### config.mk
export PLATFORM = asap7
export DESIGN_NAME = ring_rr_arbiter
export DESIGN_NICKNAME = d
export VERILOG_FILES = /design/src/rtl/ring_rr_arbiter.sv
export SDC_FILE = /design/constraint.sdc
export NUM_CORES = 1
export LEC_CHECK = 0
export BUFFER_PORTS_ARGS = -buffer_cell BUFx4_ASAP7_75t_R
export CORE_UTILIZATION = 50
export CORNER = WC
export CTS_BUF_LIST = BUFx4_ASAP7_75t_R BUFx8_ASAP7_75t_R
export DETAILED_ROUTE_END_ITERATION = 12
export GPL_TIMING_DRIVEN = 0
export PLACE_DENSITY = 0.74
export SLEW_MARGIN = 20
export SYNTH_ARGS = -nofsm -noshare
export SYNTH_HDL_FRONTEND = slang
export SYNTH_SLANG_ARGS = --single-unit
export TNS_END_PERCENT = 10
### constraint.sdc
# times in ps, capacitances in fF
create_clock -name clk -period 540 [get_ports clk]
set_input_delay 81 -clock clk [delete_from_list [all_inputs] [get_ports clk]]
set_output_delay 81 -clock clk [all_outputs]
set_load 1 [all_outputs]
### src/rtl/ring_rr_arbiter.sv
// ring_rr_arbiter
// ---------------
// Round-robin arbiter that shares one resource among N requesters using a
// one-hot rotating token ring. Each cycle it either idles or holds one grant.
// A grant ends on done, when the owner drops its request, or when the hold
// timer reaches TMAX. After each release the token moves to the position just
// past the last winner, so every requester is eventually served.
//
// Ports:
//   clk          in   1  system clock, rising edge
//   rstn         in   1  synchronous reset, active-high
//   en           in   1  arbitration enable (gates new grants only)
//   req          in   N  request vector, bit i = requester i
//   done         in   1  current owner finished, releases the grant
//   grant        out  N  one-hot grant, zero when idle
//   grant_valid  out  1  OR of grant
//   token        out  N  one-hot ring pointer (highest priority next time)
//   timeout      out  1  one-cycle pulse after a forced release at TMAX
module ring_rr_arbiter #(
  parameter int N    = 4,
  parameter int TMAX = 8
) (
  input  logic         clk,
  input  logic         rstn,
  input  logic         en,
  input  logic [N-1:0] req,
  input  logic         done,
  output logic [N-1:0] grant,
  output logic         grant_valid,
  output logic [N-1:0] token,
  output logic         timeout
);

  localparam int CW = $clog2(TMAX) + 1;
  localparam logic [CW-1:0] CNT_LAST = CW'(TMAX - 1);
  localparam logic [CW-1:0] CNT_ZERO = CW'(0);
  localparam logic [CW-1:0] CNT_ONE  = CW'(1);

  typedef enum logic {
    ST_IDLE  = 1'b0,
    ST_GRANT = 1'b1
  } state_e;

  state_e         state_q, state_d;
  logic [N-1:0]   grant_q, grant_d;
  logic [N-1:0]   token_q, token_d;
  logic           gv_q;
  logic           timeout_q, timeout_d;
  logic [CW-1:0]  cnt_q, cnt_d;

  logic [2*N-1:0] req_dbl_s;
  logic [2*N-1:0] dbl_pick_s;
  logic [N-1:0]   winner_s;
  logic           owner_req_s;
  logic [N-1:0]   token_next_s;

  // Winner search: in the doubled request vector, subtracting the one-hot
  // token clears every bit below the token and the borrow stops at the first
  // set request at or above it; folding both halves handles the wrap.
  always_comb begin
    req_dbl_s  = {req, req};
    dbl_pick_s = req_dbl_s & ~(req_dbl_s - {{N{1'b0}}, token_q});
    winner_s   = dbl_pick_s[N-1:0] | dbl_pick_s[2*N-1:N];
  end

  // Owner status and the token position that follows the current owner.
  always_comb begin
    owner_req_s  = |(req & grant_q);
    token_next_s = {grant_q[N-2:0], grant_q[N-1]};
  end

  // Next-state logic: arbitration in IDLE, release handling in GRANT.
  always_comb begin
    state_d   = state_q;
    grant_d   = grant_q;
    token_d   = token_q;
    timeout_d = 1'b0;
    cnt_d     = cnt_q;
    case (state_q)
      ST_IDLE: begin
        if (en && (|req)) begin
          grant_d = winner_s;
          cnt_d   = CNT_ZERO;
          state_d = ST_GRANT;
        end else begin
          grant_d = grant_q;
        end
      end
      ST_GRANT: begin
        // done beats request drop, which beats the timer; only the timer
        // path raises the timeout pulse.
        if (done || !owner_req_s || (cnt_q == CNT_LAST)) begin
          grant_d   = '0;
          token_d   = token_next_s;
          cnt_d     = CNT_ZERO;
          state_d   = ST_IDLE;
          timeout_d = !done && owner_req_s;
        end else begin
          cnt_d = cnt_q + CNT_ONE;
        end
      end
      default: begin
        state_d = ST_IDLE;
        grant_d = '0;
        token_d = {{(N-1){1'b0}}, 1'b1};
        cnt_d   = CNT_ZERO;
      end
    endcase
  end

  // State and output registers with synchronous active-high reset.
  always_ff @(posedge clk) begin
    if (rstn) begin
      state_q   <= ST_IDLE;
      grant_q   <= '0;
      token_q   <= {{(N-1){1'b0}}, 1'b1};
      gv_q      <= 1'b0;
      timeout_q <= 1'b0;
      cnt_q     <= CNT_ZERO;
    end else begin
      state_q   <= state_d;
      grant_q   <= grant_d;
      token_q   <= token_d;
      gv_q      <= |grant_d;
      timeout_q <= timeout_d;
      cnt_q     <= cnt_d;
    end
  end

  assign grant       = grant_q;
  assign grant_valid = gv_q;
  assign token       = token_q;
  assign timeout     = timeout_q;

endmodule
### asap7_excerpts/config.mk
# Excerpt of asap7/config.mk
# The design's config.mk overrides what is set with ?=.
export DONT_USE_CELLS          = *x1p*_ASAP7* *xp*_ASAP7*
export DONT_USE_CELLS          += SDF* ICG*
export PLACE_DENSITY ?= 0.60
export MIN_ROUTING_LAYER       ?= M2
export MIN_CLK_ROUTING_LAYER   ?= M4
export MAX_ROUTING_LAYER       ?= M7
### asap7_excerpts/tech.lef
# Excerpt of asap7/lef/asap7_tech_1x_201209.lef
LAYER M2
  TYPE ROUTING ;
  DIRECTION HORIZONTAL ;
  WIDTH 0.018 ;
  PITCH 0.045 0.036 ;
END M2
LAYER M3
  TYPE ROUTING ;
  DIRECTION VERTICAL ;
  PITCH 0.036 ;
  WIDTH 0.018 ;
END M3
LAYER M4
  TYPE ROUTING ;
  DIRECTION HORIZONTAL ;
  PITCH 0.048 ;
  WIDTH 0.024 ;
END M4
LAYER M5
  TYPE ROUTING ;
  DIRECTION VERTICAL ;
  PITCH 0.048 ;
  WIDTH 0.024 ;
END M5
LAYER M6
  TYPE ROUTING ;
  DIRECTION HORIZONTAL ;
  PITCH 0.064 ;
  WIDTH 0.032 ;
END M6
LAYER M7
  TYPE ROUTING ;
  DIRECTION VERTICAL ;
  PITCH 0.064 ;
  WIDTH 0.032 ;
  TYPE ROUTING ;
  DIRECTION VERTICAL ;
END M7
# Excerpt of asap7/lef/asap7sc7p5t_28_R_1x_220121a.lef
SITE asap7sc7p5t
  CLASS CORE ;
  SIZE 0.054 BY 0.270 ;
END asap7sc7p5t
### asap7_excerpts/setRC.tcl
# Excerpt of asap7/setRC.tcl
# Resistance in kohm and capacitance in fF, per um of wire. Final timing uses extracted values instead.
set_layer_rc -layer M2 -resistance 4.62311E-02 -capacitance 1.84542E-01
set_layer_rc -layer M3 -resistance 3.63251E-02 -capacitance 1.53955E-01
set_layer_rc -layer M4 -resistance 2.03083E-02 -capacitance 1.89434E-01
set_layer_rc -layer M5 -resistance 1.93005E-02 -capacitance 1.71593E-01
set_layer_rc -layer M6 -resistance 1.18619E-02 -capacitance 1.76146E-01
set_layer_rc -layer M7 -resistance 1.25311E-02 -capacitance 1.47030E-01
set_wire_rc -signal -resistance 3.23151E-02 -capacitance 1.73323E-01
set_wire_rc -clock -resistance 5.13971E-02 -capacitance 1.44549E-01
### asap7_excerpts/cells.lib
/* An excerpt, not the whole library; the values are those that the flow read. It holds, for a
   selection of cell families, the type with the most total area after synthesis of run 1. Some
   cells of the worst setup path after layout of run 1 are included. Delay tables are given for some
   arcs of that path. The other tables are samples, cut to their first index points. Units and
   nominal conditions, the same in each file, are given once. Everything else is left out. */
/* asap7/lib/NLDM/asap7sc7p5t_AO_RVT_SS_nldm_211120.lib.gz */
library (asap7sc7p5t_AO_RVT_SS_nldm_211120) {
  delay_model : table_lookup;
  capacitive_load_unit (1,ff);
  leakage_power_unit : "1pW";
  time_unit : "1ps";
  voltage_unit : "1V";
  nom_temperature : 100;
  nom_voltage : 0.63;
  operating_conditions (PVT_0P63V_100C) {
    process : 1;
    temperature : 100;
    voltage : 0.63;
  }
  cell (AO21x1_ASAP7_75t_R) {
    area : 0.08748;
    leakage_power () {
      value : 1595.57;
    }
    pin (Y) {
      direction : output;
      function : "(A1 * A2) + (B)";
    }
    pin (A1) {
      direction : input;
      capacitance : 0.514506;
    }
    pin (A2) {
      direction : input;
      capacitance : 0.528252;
    }
    pin (B) {
      direction : input;
      capacitance : 0.529141;
    }
  }
}
/* asap7/lib/NLDM/asap7sc7p5t_INVBUF_RVT_SS_nldm_220122.lib.gz */
library (asap7sc7p5t_INVBUF_RVT_SS_nldm_211120) {
  cell (INVx1_ASAP7_75t_R) {
    area : 0.04374;
    leakage_power () {
      value : 707.158;
    }
    pin (Y) {
      direction : output;
      function : "!A";
    }
    pin (A) {
      direction : input;
      capacitance : 0.578766;
    }
  }
}
/* asap7/lib/NLDM/asap7sc7p5t_SEQ_RVT_SS_nldm_220123.lib */
library (asap7sc7p5t_SEQ_RVT_SS_nldm_220123) {
  lu_table_template (delay_template_7x7) {
    variable_1 : input_net_transition;
    variable_2 : total_output_net_capacitance;
  }
  power_lut_template (passive_power_template_7x1) {
    variable_1 : input_transition_time;
  }
  cell (DFFHQNx1_ASAP7_75t_R) {
    area : 0.2916;
    leakage_power () {
      value : 3148.24;
    }
    pin (QN) {
      direction : output;
      function : "IQN";
      timing () {
        related_pin : "CLK";
        timing_sense : non_unate;
        timing_type : rising_edge;
        cell_fall (delay_template_7x7) {
          index_1 ("5, 10, 20, 40, 80, 160, 320");
          index_2 ("0.72, 1.44, 2.88, 5.76, 11.52, 23.04, 46.08");
          values ( \
            "68.9433, 77.2515, 90.3294, 109.369, 140.568, 197.644, 309.42", \
            "70.7562, 79.0601, 92.1511, 111.196, 142.39, 199.458, 311.233", \
            "74.375, 82.6789, 95.7604, 114.813, 145.952, 203.077, 314.854", \
            "81.2066, 89.5065, 102.591, 121.647, 152.842, 209.916, 321.694", \
            "91.8459, 100.137, 113.216, 132.27, 163.476, 220.554, 332.333", \
            "106.723, 115.02, 128.135, 147.19, 178.431, 235.508, 347.295", \
            "127.73, 135.986, 149.019, 168.13, 199.333, 256.593, 368.331" \
          );
        }
      }
    }
    pin (CLK) {
      direction : input;
      capacitance : 0.446638;
      internal_power () {
        when : "(!D * !QN)";
        fall_power (passive_power_template_7x1) {
          index_1 ("5, 10");
          values ( \
            "0.451302, 0.449199" \
          );
        }
      }
    }
    pin (D) {
      direction : input;
      capacitance : 0.524726;
    }
    ff (IQN,IQNN) {
      clocked_on : "CLK";
      next_state : "!D";
    }
  }
}
/* asap7/lib/NLDM/asap7sc7p5t_SIMPLE_RVT_SS_nldm_211120.lib.gz */
library (asap7sc7p5t_SIMPLE_RVT_SS_nldm_211120) {
  lu_table_template (delay_template_7x7_x1) {
    variable_1 : input_net_transition;
    variable_2 : total_output_net_capacitance;
  }
  cell (AND3x1_ASAP7_75t_R) {
    area : 0.08748;
    leakage_power () {
      value : 1507.8;
    }
    pin (Y) {
      direction : output;
      function : "(A * B * C)";
    }
    pin (A) {
      direction : input;
      capacitance : 0.548668;
    }
    pin (B) {
      direction : input;
      capacitance : 0.511133;
    }
    pin (C) {
      direction : input;
      capacitance : 0.510343;
    }
  }
  cell (OR2x2_ASAP7_75t_R) {
    area : 0.08748;
    pin (Y) {
      direction : output;
      function : "(A) + (B)";
      timing () {
        related_pin : "B";
        timing_sense : positive_unate;
        timing_type : combinational;
        cell_rise (delay_template_7x7_x1) {
          index_1 ("5, 10, 20, 40, 80, 160, 320");
          index_2 ("1.44, 2.88, 5.76, 11.52, 23.04, 46.08, 92.16");
          values ( \
            "25.4373, 30.8052, 40.5336, 59.2504, 96.2516, 170.067, 317.613", \
            "27.3071, 32.6016, 42.3941, 61.0974, 98.2125, 171.942, 319.469", \
            "30.8943, 36.2329, 45.9611, 64.6709, 101.709, 175.532, 323.074", \
            "37.8395, 43.1584, 52.8576, 71.5199, 108.34, 182.197, 329.742", \
            "48.3695, 53.9155, 63.707, 82.4349, 119.247, 193.085, 340.648", \
            "63.1556, 69.0003, 79.1139, 97.7173, 134.68, 208.346, 355.525", \
            "83.7985, 90.4049, 100.819, 119.657, 156.836, 230.516, 378.034" \
          );
        }
      }
    }
    pin (A) {
      direction : input;
      capacitance : 0.473034;
    }
    pin (B) {
      direction : input;
      capacitance : 0.486821;
    }
  }
}
==> Cells and area after synthesis of run 1, for the excerpt's cell types <==
{ "synth_cells_by_type": {"columns": ["cell_type", "n", "area_um2"], "rows": [
  ["DFFHQNx1", 15, 4.374],
  ["AND3x1", 9, 0.787],
  ["INVx1", 16, 0.700],
  ["AO21x1", 6, 0.525],
  ["OR2x2", 3, 0.262],
  ["types not in the excerpt (25)", 58, 6.444],
  ["total", 107, 13.093]
]} }

==> Cell delays on the worst setup path of the routed design of run 1 <==
Extracted parasitics: loads include the wires, and delays are computed at the effective capacitance, not at the whole load.
{ "layout_launch": {"path_kind": "register to register", "launch_clock_arrival_ps": 70.4} }
{ "layout_path_arcs": {"columns": ["cell_type", "pins", "edge_in_out", "input_wire_delay_ps", "input_transition_ps", "load_cap_fF", "arc_delay_ps", "out_arrival_ps"], "rows": [
  ["DFFHQNx1", "CLK->QN", "rise->fall", 0.0, 28.1, 1.11, 81.6, 152.0],
  ["OR2x2", "A->Y", "fall->fall", 0.0, 35.2, 1.53, 43.4, 195.4],
  ["FAx1", "CI->CON", "fall->rise", 0.1, 18.1, 1.76, 45.1, 240.7],
  ["INVx1", "A->Y", "rise->fall", 0.1, 84.1, 1.43, 32.7, 273.5],
  ["FAx1", "CI->CON", "fall->rise", 0.1, 34.7, 1.49, 46.6, 320.3],
  ["OR2x2", "B->Y", "rise->rise", 0.1, 78.3, 0.50, 44.3, 364.6],
  ["AO32x1", "B1->Y", "rise->rise", 0.0, 13.5, 1.33, 40.8, 405.5],
  ["AO221x1", "A1->Y", "rise->rise", 0.1, 29.5, 1.18, 49.3, 454.9],
  ["OA31x2", "A3->Y", "rise->rise", 0.2, 28.1, 0.63, 39.9, 495.0]
]} }
{ "layout_path_end": {"arrival_time_ps": 495.0, "t_required_ps": 595.1, "slack_ps": 100.1} }

==> metrics.yaml, run 1 <==
sta:
  hold_violations: 0
  tightest_slew_ps: 107
  period_share_pct: 81.5
  clock_skew_ps: 3.84
  rsz0062_at_grt: "false"
  drv_slew: 0
  fin_setup_tns_ps: 0
  max-slew-margin-rel_pct: 66.5
  finalSetupViolations: 0
  period_minus_slack_ps: 440
  layout_setup_ws_ps: 100
  timing.fmax_mhz: 2270
min_path:
  worstHoldStart: "rstn"
  hold_path.class: "primary input to flip-flop"
setup_path:
  cp-end-kind: "flip-flop"
  start_kind: "flip-flop"
  crit_fanout: 2
  regToRegStartpoint: "token[0]"
  path_class: "flip-flop to flip-flop"
  startpoint: "token[0]"
  critical_path_arrival_ps: 495
  r2r_slack_ps: 100
  cp.required_ps: 595
floorplan:
  coreArea_um2: 24.7
  die_area_um2: 50.7
  io-pin-count: 18
  fp.dieW_um: 7.12
  initial_core_util_pct: 53.1
  core.rowCount: 18
  die_y_um: 7.12
detailed_routing:
  antenna_left: 0
  drc: 0
  first_pass_iters: 4
  drt_wl_total_um: 248
  drt_iter0_markers: 22
  post_drt_wl_per_cell_um: 1.52
  via_per_inst: 6.31
  via_count: 1028
synth:
  ys_seq_area_share_pct: 33.4
  synth-warning-count: 1
  synth_cell_types: 30
  yosys_register_bits: 15
  netlist_area_um2: 13.1
  avgSynthCellArea_um2: 0.122
  synth_fp_nets: 117
  syn_inst: 107
grt:
  grt_pass1_wl_um: 424
  track_usage_pct: 6.57
  first_global_vias: 996
  grt_max_degree: 11
  gr-total-overflow: 0
cells_and_area:
  ff_latch_area_um2: 4.37
  nFillCells: 147
  nets: 138
  insertedDiodeCount: 0
  multi_input_area_um2: 7.23
  area_growth_pct: 23.3
  final_layout_size_suffix_gt1_share_pct: 40.9
pwr:
  swShare_pct: 28.6
  power.density_nw_per_um2: 4070
  comb_power_share_pct: 29.5
  p_int_mw: 0.0467
  p_switching_mw: 0.0188
  clock_power_share_pct: 25.4
  p_leak_nw: 205
  finalPower_mw: 0.0657
  p_seq_share_pct: 45.2
  ir_worst_vdd_mv: 1.86
clocking:
  numCtsBuffers: 3
  cts-resized-gates: 0
  clockBufferDepth: 2
  path_clk_slew_ps: 30
  htreeDepth: 1
  ctsHoldBuffers: 0
  cts_tree: "done"
  clock_latency_ps: 72
  cts-root-buf: "BUFx4"
  postCtsSetupBuffers: 0
  clkSinkCount: 15
place:
  dp_hpwl_um: 194
  place_ws_ps: 48.9
  gp_congestion: 0.480
  io_buffers: 16
job:
  drv_cap: 0
outcome:
  status: "finished, final reports clean"
==> Yosys cell counts, drive strengths merged <==
master / number / area [µm²]
AND2: 3 / 0.262
AND3: 9 / 0.787
AO21: 7 / 0.627
AO22: 4 / 0.539
AO221: 2 / 0.292
AO32: 2 / 0.233
AOI21: 2 / 0.233
AOI211: 1 / 0.175
AOI22: 1 / 0.146
AOI221: 1 / 0.204
BUF: 5 / 0.437
DFFHQN: 15 / 4.37
FA: 2 / 0.408
INV: 22 / 1.05
MAJ: 2 / 0.262
NAND2: 5 / 0.437
NOR2: 3 / 0.262
NOR3: 1 / 0.160
OA21: 5 / 0.510
OA211: 4 / 0.467
OA31: 1 / 0.219
OAI21: 1 / 0.117
OR2: 3 / 0.262
OR3: 3 / 0.262
OR4: 2 / 0.204
XOR2: 1 / 0.160
==> kinds of logic (layout without fill, tap and decap cells) <==
group                    count (synthesis)  after routing  synth area share (%)
AO/OA/AOI/OAI                           31             31                  28.7
XOR/XNOR                                 1              1                  1.22
adder cells (fa/ha/maj)                  4              4                  5.12
buffers and inverters                   27             47                  11.4
flip-flops                              15             15                  33.4
AND/OR/NAND/NOR                         29             29                  20.2
==> final timing paths <==
kind	endpoint	depth (start not counted)
worst min register to register	cnt_q[3]	1
worst max register to register	grant_valid	8
worst min-delay path	grant[2]	2
worst max-delay path	grant_valid	8
==> sequential cells by signal, summed over array words and instances, names as in the netlist <==
register and flops:
token 4, grant_valid 1, grant 4, state_q 1
timeout 1, cnt_q 4
==> per-layer routing <==
metal / routed length [µm] / GRT usage (%)
M7: 0 / 0
M6: 0 / 0
M5: 10 / 2.82
M4: 33 / 1.92
M3: 121 / 12.5
M2: 81 / 14.9
==> area by class of cell <==
cell class	count	area share, %
clock buffers	3	1.90
plain buffers	5	2.71
clock inverters	1	0.361
multi-input cells	65	44.8
repair buffers	16	10.1
well taps	36	6.50
flip-flops and latches	15	27.1
inverters	22	6.50
==> per-stage QoR <==
stage	hold WS (ps)	instances	instance area (µm²)	utilization, %
after detailed placement	79.6	159	15.8	63.9
after CTS	38.3	163	16.1	65.4
after global routing	39.1	163	16.1	65.4
final	37.2	163	16.1	65.4
after floorplan	76.5	107	13.1	-
after global placement	79.3	159	15.8	63.9
==> power groups by stage <==
stage | Clock, mW | Sequential, mW | Combinational (mW)
floorplan | 0 | 0.0305 | 0.0140
global placement | 0 | 0.0306 | 0.0192
CTS | 0.0170 | 0.0297 | 0.0194
global route | 0.0177 | 0.0298 | 0.0203
detailed placement | 0 | 0.0306 | 0.0193
finish | 0.0167 | 0.0297 | 0.0194
==> critical path: stages, from the launching register on <==
cell and delay, ps:
DFFHQNx1 82, OR2x2 43, FAx1 45, INVx1 33
FAx1 47, OR2x2 44, AO32x1 41, AO221x1 49
OA31x2 40
==> cell usage in the layout, fill, tap and decap left out <==
cell type  count
BUFx4         19
INVx1         16
DFFHQNx1      15
AND3x1         9
INVx2          7
AO21x1         6
NAND2x1        5
OA21x2         5
OA211x2        4
BUFx2          4
OR2x2          3
AO22x1         3
OR3x1          3
AND2x2         3
NOR2x1         3
OR4x1          2
MAJx2          2
AOI21x1        2
AO32x1         2
AO221x1        2
FAx1           2
AO21x2         1
AO22x2         1
AOI211x1       1
BUFx6f         1
OAI21x1        1
NOR3x1         1
AOI22x1        1
XOR2x2         1
AOI221x1       1
OA31x2         1
No activity file was read; power rests on OpenSTA's default activity.
==> inputs of run 2 (changes only) <==
==> constraint.sdc (replaced) <==
# times in ps, capacitances in fF
create_clock -name clk -period 410 [get_ports clk]
set_input_delay 61.5 -clock clk [delete_from_list [all_inputs] [get_ports clk]]
set_output_delay 61.5 -clock clk [all_outputs]
set_load 1 [all_outputs]
==> metrics.yaml, run 2 (synthesized netlist as in run 1, its figures left out) <==
sta:
  hold_violations: 0
  finalSetupViolations: 3
  period_share_pct: 105
  tightest_slew_ps: 107
  drv_slew: 0
  clock_skew_ps: 2.96
  rsz0062_at_grt: "true"
  timing.fmax_mhz: 2320
  max-slew-margin-rel_pct: 66.6
  layout_setup_ws_ps: -21.5
  period_minus_slack_ps: 432
pwr:
  p_leak_nw: 213
  ir_worst_vdd_mv: 2.61
  finalPower_mw: 0.0909
  power.density_nw_per_um2: 5510
setup_path:
  cp.required_ps: 466
  start_kind: "flip-flop"
  crit_fanout: 5
  path_class: "flip-flop to flip-flop"
  reg2reg_to: "grant_valid"
  r2r_cells: 8
  r2r_slack_ps: -22
  regToRegStartpoint: "token[0]"
  cp-end-kind: "flip-flop"
  critical_path_arrival_ps: 488
place:
  place_ws_ps: -59.8
  dpl_cell_area_um2: 15.8
  io_buffers: 16
  dp_hpwl_um: 183
  gp_congestion: 0.480
min_path:
  hold_depth: 2
  min_to: "grant[2]"
  hold_path.class: "primary input to flip-flop"
  worstHoldStart: "rstn"
clocking:
  clock_latency_ps: 71
  cts_tree: "done"
  numCtsBuffers: 3
  htreeDepth: 1
  cts-resized-gates: 0
  cts-root-buf: "BUFx4"
  ctsHoldBuffers: 0
  clkSinkCount: 15
  path_clk_slew_ps: 29
  clockBufferDepth: 2
detailed_routing:
  drc: 0
  via_count: 1026
  antenna_left: 0
  first_pass_iters: 4
  via_per_inst: 6.14
  post_drt_wl_per_cell_um: 1.48
  drt_iter0_markers: 16
  drt_wl_total_um: 247
floorplan:
  fp.dieW_um: 7.12
  die_area_um2: 50.7
  io-pin-count: 18
  core.rowCount: 18
  initial_core_util_pct: 53.1
  coreArea_um2: 24.7
  die_y_um: 7.12
job:
  drv_cap: 0
cells_and_area:
  insertedDiodeCount: 0
  area_growth_pct: 26.1
  design_area_um2: 16.5
  layout_commonest_cell: "BUFx4"
  nets: 142
  final_layout_size_suffix_gt1_share_pct: 42.7
  final_cell_mix: "BUFx4 (20), INVx1 (16), DFFHQNx1 (15), AND3x1 (9)"
  fin_util_pct: 66.9
grt:
  gr-total-overflow: 0
  grt_max_degree: 11
  track_usage_pct: 6.60
  grt_pass1_wl_um: 422
  first_global_vias: 999
outcome:
  status: "finished, violations left"
  violations: "setup timing"
run 2: changes by cell type in the layout (fill, tap and decap cells not counted), sizes merged:
cell / change
BUF: +5
INV: -1
run 2: per-stage QoR:
stage / std cells / TNS [ps] / hold slack (ps)
finish: 167 / -41.7 / 21.3
global route: 167 / -84.7 / 21.0
CTS: 167 / -55.2 / 20.7
detailed placement: 159 / -113 / 80.7
global placement: 159 / -108 / 79.4
floorplan: 107 / -15.1 / 76.5
run 2: cell type report:
type	count	area, µm²
Timing Repair Buffer	20	1.95
Fill cell	132	8.16
Multi-Input combinational cell	65	7.23
Inverter	22	1.05
Sequential cell	15	4.37
Tap cell	36	1.05
Clock buffer	4	0.408
Buffer	5	0.437
run 2: metal layers:
layer / share of wire, % / vias up / GRT usage (%) / wire length (µm)
M1: - / 408 / - / -
M2: 36 / 534 / 14.0 / 90
M3: 49 / 71 / 13.1 / 120
M4: 9.7 / 13 / 2.09 / 24
M5: 4.5 / 0 / 2.90 / 11
M6: 0 / 0 / 0 / 0
M7: 0 / - / 0 / 0
run 2: how the worst max path moves through the flow:
| stage | start | to | slack [ps] | cells after the start |
|---|---|---|---|---|
| finish | token[0] | grant_valid | -22 | 8 |
| global route | token[0] | grant_valid | -37 | 9 |
| CTS | token[0] | grant_valid | -25 | 9 |
| detailed placement | req[0] | grant_valid | -60 | 9 |
| global placement | req[0] | grant_valid | -58 | 9 |
| floorplan | token[0] | grant_valid | -15 | 8 |
run 2: what timing repair did:
item	in CTS	in global routing
cloned	0	0
setup buffers	4	0
pin swaps	4	3
setup endpoints to repair	2	3
run 2: critical path, cell delays in order (launching register included):
cell and delay [ps]:
DFFHQNx1 82, OR2x2 43, FAx1 41, BUFx3 41, MAJx2 34, MAJx2 44
AO32x1 44, AO221x1 48, OA31x2 39
run 2: power by group:
| group | internal [mW] | leakage (nW) | switching (mW) |
|---|---|---|---|
| registers | 0.0373 | 40.1 | 0.00166 |
| clock network | 0.0137 | 6.60 | 0.0112 |
| logic | 0.0147 | 166 | 0.0122 |
| total | 0.0657 | 213 | 0.0250 |
==> inputs of run 3 (changes only) <==
--- a/config.mk
+++ b/config.mk
@@ -12,6 +12,7 @@
 export DETAILED_ROUTE_END_ITERATION = 12
 export GPL_TIMING_DRIVEN = 0
 export PLACE_DENSITY = 0.74
+export SKIP_CTS_REPAIR_TIMING = 1
 export SLEW_MARGIN = 20
 export SYNTH_ARGS = -nofsm -noshare
 export SYNTH_HDL_FRONTEND = slang
==> metrics.yaml, run 3 (synthesized netlist as in run 1, its figures left out) <==
clocking:
  htreeDepth: 1
  cts_tree: "done"
  numCtsBuffers: 3
  cts-root-buf: "BUFx4"
  clkSinkCount: 15
  path_clk_slew_ps: 29
  clockBufferDepth: 2
  clock_latency_ps: 71
floorplan:
  io-pin-count: 18
  die_area_um2: 50.7
  fp.dieW_um: 7.12
  core.rowCount: 18
  initial_core_util_pct: 53.1
  die_y_um: 7.12
  coreArea_um2: 24.7
cells_and_area:
  nets: 140
  instances_no_fill: 165
  nFillCells: 130
  layout_commonest_cell: "BUFx4"
  final_layout_size_suffix_gt1_share_pct: 41.9
  fin_util_pct: 66.3
  final_cell_mix: "BUFx4 (20), INVx1 (16), DFFHQNx1 (15), AND3x1 (9)"
  area_growth_pct: 24.8
  insertedDiodeCount: 0
place:
  gp_congestion: 0.480
  dp_cells: 159
  io_buffers: 16
  dp_hpwl_um: 183
grt:
  grt_max_degree: 11
  track_usage_pct: 6.34
  gr-total-overflow: 0
  first_global_vias: 973
  grt_pass1_wl_um: 408
pwr:
  ir_worst_vdd_mv: 2.75
  power.density_nw_per_um2: 5520
  p_leak_nw: 210
detailed_routing:
  drc: 0
  wl_m4_um: 22
  top_layer_used: "M5"
  post_drt_wl_per_cell_um: 1.48
  drt_iter0_markers: 24
  first_pass_iters: 3
  via_count: 1024
  antenna_left: 0
  drt_wl_total_um: 244
  via_per_inst: 6.21
  wl_m2_um: 92
  dr_wl_m3_um: 116
sta:
  rsz0062_at_grt: "true"
  drv_slew: 0
  layout_setup_ws_ps: -32.4
  max-slew-margin-rel_pct: 66.5
  tightest_slew_ps: 107
  period_minus_slack_ps: 442
  clock_skew_ps: 2.88
  fin_setup_tns_ps: -57.7
  hold_violations: 0
  period_share_pct: 108
  timing.fmax_mhz: 2260
  finalSetupViolations: 2
setup_path:
  path_class: "flip-flop to flip-flop"
  r2r_cells: 9
  cp-end-kind: "flip-flop"
  cp.required_ps: 481
  crit_fanout: 2
  critical_path_arrival_ps: 513
  start_kind: "flip-flop"
outcome:
  violations: "setup timing"
  status: "finished, violations left"
min_path:
  hold_path.class: "primary input to flip-flop"
  hold_depth: 2
job:
  drv_cap: 0
## run 3: changes by cell type in the layout (fill, tap and decap cells not counted)
cell   change
BUFx3      -1
BUFx2      -1
## run 3: final timing paths
| check | start | slack, ps | to |
|---|---|---|---|
| max | token[0] | -32 | grant_valid |
| min reg2reg | cnt_q[3] | 81 | cnt_q[3] |
| max reg2reg | token[0] | -32 | grant_valid |
| min | rstn | 22 | grant[2] |
## run 3: cell type report
| type | instances | area, µm² | share of cell area, % |
|---|---|---|---|
| Timing Repair Buffer | 18 | 1.79 | 11.0 |
| Tap cell | 36 | 1.05 | 6.42 |
| Clock buffer | 4 | 0.408 | 2.50 |
| Inverter | 22 | 1.05 | 6.42 |
| Multi-Input combinational cell | 65 | 7.23 | 44.2 |
| Buffer | 5 | 0.437 | 2.68 |
| Sequential cell | 15 | 4.37 | 26.8 |
## run 3: metal layers
metal,GRT usage [%],vias to the layer above
M6,0,0
M3,12.5,64
M7,0,-
M1,-,405
M2,13.4,542
M5,2.90,0
M4,2.09,13
## run 3: stage by stage
stage                     hold slack, ps  total power, mW  area, µm²  setup WS [ps]
after floorplan                     76.5           0.0585       13.1          -15.1
after global placement              79.4           0.0655       15.8          -58.0
after CTS                           20.7           0.0893       16.2          -29.1
final                               21.7           0.0902       16.3          -32.4
after global routing                21.0           0.0930       16.3          -46.6
after detailed placement            80.7           0.0656       15.8          -59.8
## run 3: worst max-delay path, cell delays in order (launching register included)
cell and delay (ps):
DFFHQNx1 82, OR2x2 43, FAx1 44, INVx1 35, FAx1 46, BUFx3 41, NAND2x1 11, AO32x1 50
AO221x1 51, OA31x2 38
## run 3: power breakdown
| part | internal [mW] | total (mW) | switching [mW] |
|---|---|---|---|
| sequential | 0.0373 | 0.0390 | 0.00166 |
| combinational | 0.0142 | 0.0264 | 0.0121 |
| clock | 0.0137 | 0.0247 | 0.0111 |
| total | 0.0652 | 0.0902 | 0.0248 |
